### config.mk
export PLATFORM = ihp-sg13g2
export DESIGN_NAME = alu_sequencer
export DESIGN_NICKNAME = d
export VERILOG_FILES = /design/src/rtl/alu_seq_pkg.sv /design/src/rtl/alu_seq_iter_counter.sv /design/src/rtl/alu_sequencer.sv
export SDC_FILE = /design/constraint.sdc
export NUM_CORES = 1
export LEC_CHECK = 0
export ABC_AREA = 1
export BUFFER_PORTS_ARGS = -buffer_cell sg13g2_buf_2
export CAP_MARGIN = 20
export CORE_AREA = 18 18 81 84
export DETAILED_ROUTE_END_ITERATION = 6
export DIE_AREA = 0 0 99 102
export GPL_TIMING_DRIVEN = 0
export HOLD_SLACK_MARGIN = 0.15
export PLACE_DENSITY = 0.55
export SYNTH_ARGS = -nofsm -noshare
export SYNTH_HDL_FRONTEND = slang
export SYNTH_SLANG_ARGS = --single-unit
### constraint.sdc
create_clock -name clk -period 1.29 [get_ports clk]
set_input_delay 0.0645 -clock clk [delete_from_list [all_inputs] [get_ports clk]]
set_output_delay 0.0645 -clock clk [all_outputs]
set_load 0.02 [all_outputs]
### src/rtl/alu_seq_pkg.sv
// rtl/alu_seq_pkg.sv - shared states, op codes and control-word bit indices for alu_sequencer
package alu_seq_pkg;

  localparam int C_W = 11;

  localparam logic [1:0] OP_ADD = 2'b00;
  localparam logic [1:0] OP_SUB = 2'b01;
  localparam logic [1:0] OP_MUL = 2'b10;
  localparam logic [1:0] OP_DIV = 2'b11;

  localparam int C_LOADQ = 0;   // A<=0, Q<=inbus, Q-1<=0
  localparam int C_LOADM = 1;   // M<=inbus
  localparam int C_ADD   = 2;   // A<=A+M
  localparam int C_SUB   = 3;   // A<=A-M
  localparam int C_SHL   = 4;   // shift A:Q left
  localparam int C_SETQ  = 5;   // Q[0]<=~A[msb]
  localparam int C_OUTA  = 6;   // outbus<=A
  localparam int C_OUTQ  = 7;   // outbus<=Q
  localparam int C_LOADA = 8;   // A<=inbus
  localparam int C_ASR   = 9;   // arithmetic shift right A:Q:Q-1
  localparam int C_RSV   = 10;  // reserved, never driven high

  typedef enum logic [3:0] {
    IDLE,
    LOAD_X,
    LOAD_Y,
    EXEC,
    MUL_TEST,
    MUL_SHIFT,
    DIV_SHIFT,
    DIV_ADDSUB,
    DIV_SETQ,
    DIV_CORR,
    OUT1,
    OUT2,
    ERR
  } state_e;

endpackage

### src/rtl/alu_seq_iter_counter.sv
// rtl/alu_seq_iter_counter.sv - modulo-WIDTH iteration counter with registered terminal flag
module alu_seq_iter_counter #(
  parameter int WIDTH = 8
) (
  input  logic clk,
  input  logic rst,
  input  logic inc,
  output logic last
);

  localparam int CNT_W = (WIDTH > 1) ? $clog2(WIDTH) : 1;
  localparam logic [CNT_W-1:0] LAST_VAL = CNT_W'(WIDTH - 1);

  logic [CNT_W-1:0] count;

  // Count iterations; last is precomputed so the FSM sees a flop, not a compare.
  always_ff @(posedge clk or negedge rst) begin
    if (!rst) begin
      count <= '0;
      last  <= 1'b0;
    end else if (inc) begin
      if (last) begin
        count <= '0;
        last  <= 1'b0;
      end else begin
        count <= count + 1'b1;
        last  <= ((count + 1'b1) == LAST_VAL);
      end
    end
  end

endmodule

### src/rtl/alu_sequencer.sv
// rtl/alu_sequencer.sv - multi-cycle add/sub/Booth mul/non-restoring div sequencer; divide enabled by ALU_SEQ_DIV_EN
module alu_sequencer
  import alu_seq_pkg::*;
#(
  parameter int WIDTH = 8
) (
  input  logic           clk,
  input  logic           rst,
  input  logic           start,
  input  logic [1:0]     op_codes,
  input  logic           q_zero,
  input  logic           q_minus_one,
  input  logic           a_msb,
  input  logic           m_zero,
  output logic           busy,
  output logic           done,
  output logic           err,
  output logic [C_W-1:0] c
);

  state_e     state, state_n;
  logic [1:0] op_r;
  logic       cnt_inc;
  logic       cnt_last;

`ifdef ALU_SEQ_DIV_EN
  logic       sgn;
`else
  logic       unused_div_inputs;
  assign unused_div_inputs = a_msb ^ m_zero;
`endif

  assign cnt_inc = (state == MUL_SHIFT) || (state == DIV_SETQ);

  alu_seq_iter_counter #(.WIDTH(WIDTH)) u_iter (
    .clk  (clk),
    .rst  (rst),
    .inc  (cnt_inc),
    .last (cnt_last)
  );

  // State register.
  always_ff @(posedge clk or negedge rst) begin
    if (!rst) state <= IDLE;
    else      state <= state_n;
  end

  // Operation is latched once at acceptance so later op_codes changes are ignored.
  always_ff @(posedge clk or negedge rst) begin
    if (!rst)                         op_r <= OP_ADD;
    else if (state == IDLE && start)  op_r <= op_codes;
  end

`ifdef ALU_SEQ_DIV_EN
  // Sign of the partial remainder before the shift picks add or subtract next.
  always_ff @(posedge clk or negedge rst) begin
    if (!rst)                    sgn <= 1'b0;
    else if (state == DIV_SHIFT) sgn <= a_msb;
  end
`endif

  // Next-state and control-word decode.
  always_comb begin
    state_n = state;
    c       = '0;
    busy    = (state != IDLE);
    done    = 1'b0;
    err     = 1'b0;
    case (state)
      IDLE: begin
        if (start) state_n = LOAD_X;
      end
      LOAD_X: begin
        if (!op_r[1]) c[C_LOADA] = 1'b1;
        else          c[C_LOADQ] = 1'b1;
        state_n = LOAD_Y;
      end
      LOAD_Y: begin
        c[C_LOADM] = 1'b1;
        case (op_r)
          OP_MUL: state_n = MUL_TEST;
`ifdef ALU_SEQ_DIV_EN
          OP_DIV: state_n = m_zero ? ERR : DIV_SHIFT;
`else
          OP_DIV: state_n = ERR;
`endif
          default: state_n = EXEC;
        endcase
      end
      EXEC: begin
        if (op_r == OP_SUB) c[C_SUB] = 1'b1;
        else                c[C_ADD] = 1'b1;
        state_n = OUT1;
      end
      MUL_TEST: begin
        if ({q_zero, q_minus_one} == 2'b01) c[C_ADD] = 1'b1;
        if ({q_zero, q_minus_one} == 2'b10) c[C_SUB] = 1'b1;
        state_n = MUL_SHIFT;
      end
      MUL_SHIFT: begin
        c[C_ASR] = 1'b1;
        state_n  = cnt_last ? OUT1 : MUL_TEST;
      end
`ifdef ALU_SEQ_DIV_EN
      DIV_SHIFT: begin
        c[C_SHL] = 1'b1;
        state_n  = DIV_ADDSUB;
      end
      DIV_ADDSUB: begin
        if (sgn) c[C_ADD] = 1'b1;
        else     c[C_SUB] = 1'b1;
        state_n = DIV_SETQ;
      end
      DIV_SETQ: begin
        c[C_SETQ] = 1'b1;
        state_n   = cnt_last ? DIV_CORR : DIV_SHIFT;
      end
      DIV_CORR: begin
        if (a_msb) c[C_ADD] = 1'b1;
        state_n = OUT1;
      end
`endif
      OUT1: begin
        if (op_r == OP_DIV) c[C_OUTQ] = 1'b1;
        else                c[C_OUTA] = 1'b1;
        if (!op_r[1]) begin
          done    = 1'b1;
          state_n = IDLE;
        end else begin
          state_n = OUT2;
        end
      end
      OUT2: begin
        if (op_r == OP_MUL) c[C_OUTQ] = 1'b1;
        else                c[C_OUTA] = 1'b1;
        done    = 1'b1;
        state_n = IDLE;
      end
      ERR: begin
        done    = 1'b1;
        err     = 1'b1;
        state_n = IDLE;
      end
      default: state_n = IDLE;
    endcase
  end

endmodule

==> parameters.txt <==
Parameter                              Value

Outcome
  Outcome    finished clean

Pwr
  Combinational share of power    between 40 and 50%
  P_leak    about 160 nW
  Total Power Consumption    1.36 mW
  Switching power    roughly 0.47 mW
  Relative contribution of the clock network to total power    under 10%
  Sw frac    between 30% and 40%
  Max IR drop VDD    ~0.0028 V
  Total power density per cell area    ~900 nW/um^2
  Internal portion of total power    roughly 0.9 mW
  Share of total power in sequential cells    between 50% and 60%

Floorplan
  Chip Height    between 100 and 150 um
  Ports    23
  Horizontal die dimension    99 um
  Area of the die    between 10000 and 15000 um^2
  Initial core utilization    30.3%
  Std-Cell Rows    17
  Area inside the core boundary    4010 um^2
  Tap Cells    0

Clock tree
  TritonCTS Buffers    3
  Clock latency on the worst-skew pair    0.16 ns
  Root buf cell    buf_2
  Number of H-tree levels    1
  Clock transition at the registers of the reported paths    roughly 0.060 ns
  CTS tree    done
  Cells resized by post-CTS repair    0
  CTS Buffer Depth    2
  Sink Count    10

Finish
  Number of nets in the layout    between 100 and 150
  Most common library cell in the layout ignoring fill and taps    nand2_1
  Fraction of layout instances using a drive strength above 1    a little under a quarter
  Area growth syn-to-layout    24.8%
  Filler instances    around 270
  Antenna diodes    0
  Register cell area after layout    490 um^2
  Multi-input combinational cell area    621 um^2
  Most frequent cells in the layout    nand2_1 (22), buf_2 (20), inv_1 (11)

Placement
  Post-DP HPWL    1990 um
  Weighted congestion at the end of routability-driven global placement    ~0.50
  Number of input and output port buffers inserted    17

Worst setup path
  Highest cell delay on the worst timing path    ~0.38 ns
  Data required time of the critical path    approximately 1.3 ns
  R2R cell count    5
  Arrival time of data at the critical path endpoint    around 1.3 ns
  Critical path destination    op_r[1]
  Register-to-register setup slack    0.09 ns
  CP Capture Type    flip-flop
  Reg-to-Reg End    op_r[1]
  Worst-path cell with the longest stage delay    dlygate4sd3_1
  List of cells traversed by the critical path    nor2_2, nand3_1, nor2_1, a21oi_1, dlygate4sd3_1
  Worst path buffer plus inverter count    1
  Start point of the critical path    state[1]
  Top delay family on crit path    simple AND/OR/NAND/NOR gates
  Critical path class    flip-flop to flip-flop
  Cell depth of the worst setup path    5
  Critical path startpoint category    flip-flop
  Startpoint of the most critical register-to-register path    state[1]
  Maximum fanout encountered on the critical timing path    5

Route
  Wire length reported by the detailed router    2400 um
  Total number of vias    653
  Antenna-violating nets left    0
  Final routed DRC violation total    0
  Final routed wire length divided by cell count    between 15 and 20 um
  Number of iterations in the first detailed-routing pass    4
  Vias per cell    a little over 5
  Starting DRT DRC Count    24

Global routing
  Number of antenna violations at the first check in global routing    0
  Largest net degree at the start of global routing    9
  GR peak layer    Metal2
  Metal4 usage    0%
  Wire length of the first global-routing pass    about 4100 um
  Metal3 Use GR    ~4.8%
  Metal2 Resource Use GR    approximately 10%
  Final global-route overflow total    0
  Number of global-route vias before repair    a little under 700
  Global Route Usage Sum    between 3 and 4%

STA
  Shortest clock period the worst path allows after layout    around 1.2 ns
  Final setup TNS    0 ns
  Worst Tran Pin Value    around 0.25 ns
  Max-fanout violation count    0
  Worst slew margin    about nine tenths
  Number of hold violations in the final report    0
  Setup Viol. Count Final    0
  Highest Clock Rate    around 830 MHz
  Period utilisation layout    around 93%
  Final Max Slew Viols    0
  Final Hold Slack    between 0.3 and 0.4 ns
  Unrepaired setup endpoints after global routing    no
  Clock skew after layout    between 0.002 and 0.003 ns

Synth
  Netlist cell types    22
  Syn Inst Count    98
  Mean cell area of the mapped netlist    12.4 um^2
  Post-synthesis sequential element count    10
  Post-Syn Area    1210 um^2
  Sequential-to-total area share from yosys stat    about two fifths
  Count of warnings emitted by yosys    1

Hold path
  Start point of the worst min-delay path    u_iter.count[2]
  Hold Path Class    flip-flop to flip-flop

Flow run
  Max cap viols    0
[cells in the mapped netlist (all sizes together)]
cell	number	area (um^2)
nand2	25	192
inv	13	74.4
nor2	13	112
dfrbpq	10	490
nand3	10	90.7
a21oi	4	36.3
o21ai	4	36.3
buf	3	21.8
nand2b	3	27.2
nor2b	3	27.2
and2	2	18.1
a21o	1	12.7
nand3b	1	12.7
nand4	1	10.9
nor3	1	9.07
nor4	1	10.9
or2	1	9.07
tielo	1	7.26
xnor2	1	14.5
[worst reg2reg max path, stage by stage (launching register included)]
cell and delay [ns]:
dfrbpq_1 0.24, nor2_2 0.14, nand3_1 0.19, nor2_1 0.09, a21oi_1 0.04, dlygate4sd3_1 0.38
[power groups by stage]
| stage | Clock (mW) | Sequential [mW] | Combinational [mW] |
|---|---|---|---|
| 6_report | 0.115 | 0.684 | 0.562 |
| 3_3_place_gp | 0 | 0.688 | 0.512 |
| 3_5_place_dp | 0 | 0.692 | 0.517 |
| 2_1_floorplan | 0 | 0.673 | 0.378 |
| 5_1_grt | 0.133 | 0.700 | 0.628 |
| 4_1_cts | 0.121 | 0.683 | 0.565 |
[state kept, by name, summed over array words and instances (netlist names)]
register and cells:
state 4, u_iter.count 3, op_r 2, u_iter.last 1
[final cells by class]
type	count	share of cell area [%]
multi-input combinational	71	41.0
sequential	10	32.3
timing repair buffer	24	17.1
inverter	13	4.91
clock buffer	3	1.80
buffer	3	1.44
tie	3	1.44
[repair_timing]
action / 4_1_cts / 5_1_grt
endpoints found under the hold margin: 5 / 0
setup buffers: 0 / 0
hold buffers: 6 / 0
endpoints found under the setup margin: 0 / 0
[how the worst min path moves through the flow]
stage               slack, ns         endpoint  depth (start not counted)
floorplan                0.16          op_r[0]                          0
global placement         0.24          op_r[1]                          3
detailed placement       0.24  u_iter.count[2]                          1
CTS                      0.34  u_iter.count[2]                          2
global route             0.36  u_iter.count[2]                          2
finish                   0.34  u_iter.count[2]                          2
[per-stage QoR]
stage          util [%]  worst slack, ns  area (um^2)  std cells
4_1_cts            37.8            0.105         1520        127
2_1_floorplan         -            0.417         1230        100
3_3_place_gp       34.5            0.464         1380        117
5_1_grt            37.8          0.00128         1520        127
3_5_place_dp       34.7            0.452         1390        118
6_report           37.8           0.0913         1520        127
[logic make-up after synthesis]
group,synth area share (%)
AND/OR/NAND/NOR,42.9
buffers and inverters,7.92
flip-flops,40.4
AO/OA/AOI/OAI,7.03
XOR/XNOR,1.20
other,0.598
[metal layers]
| layer | routed length [um] | vias to the layer above |
|---|---|---|
| Metal5 | 0 | - |
| Metal4 | 40 | 0 |
| Metal1 | - | 369 |
| Metal3 | 913 | 6 |
| Metal2 | 1450 | 278 |
No activity file was read; power rests on OpenSTA's default activity.
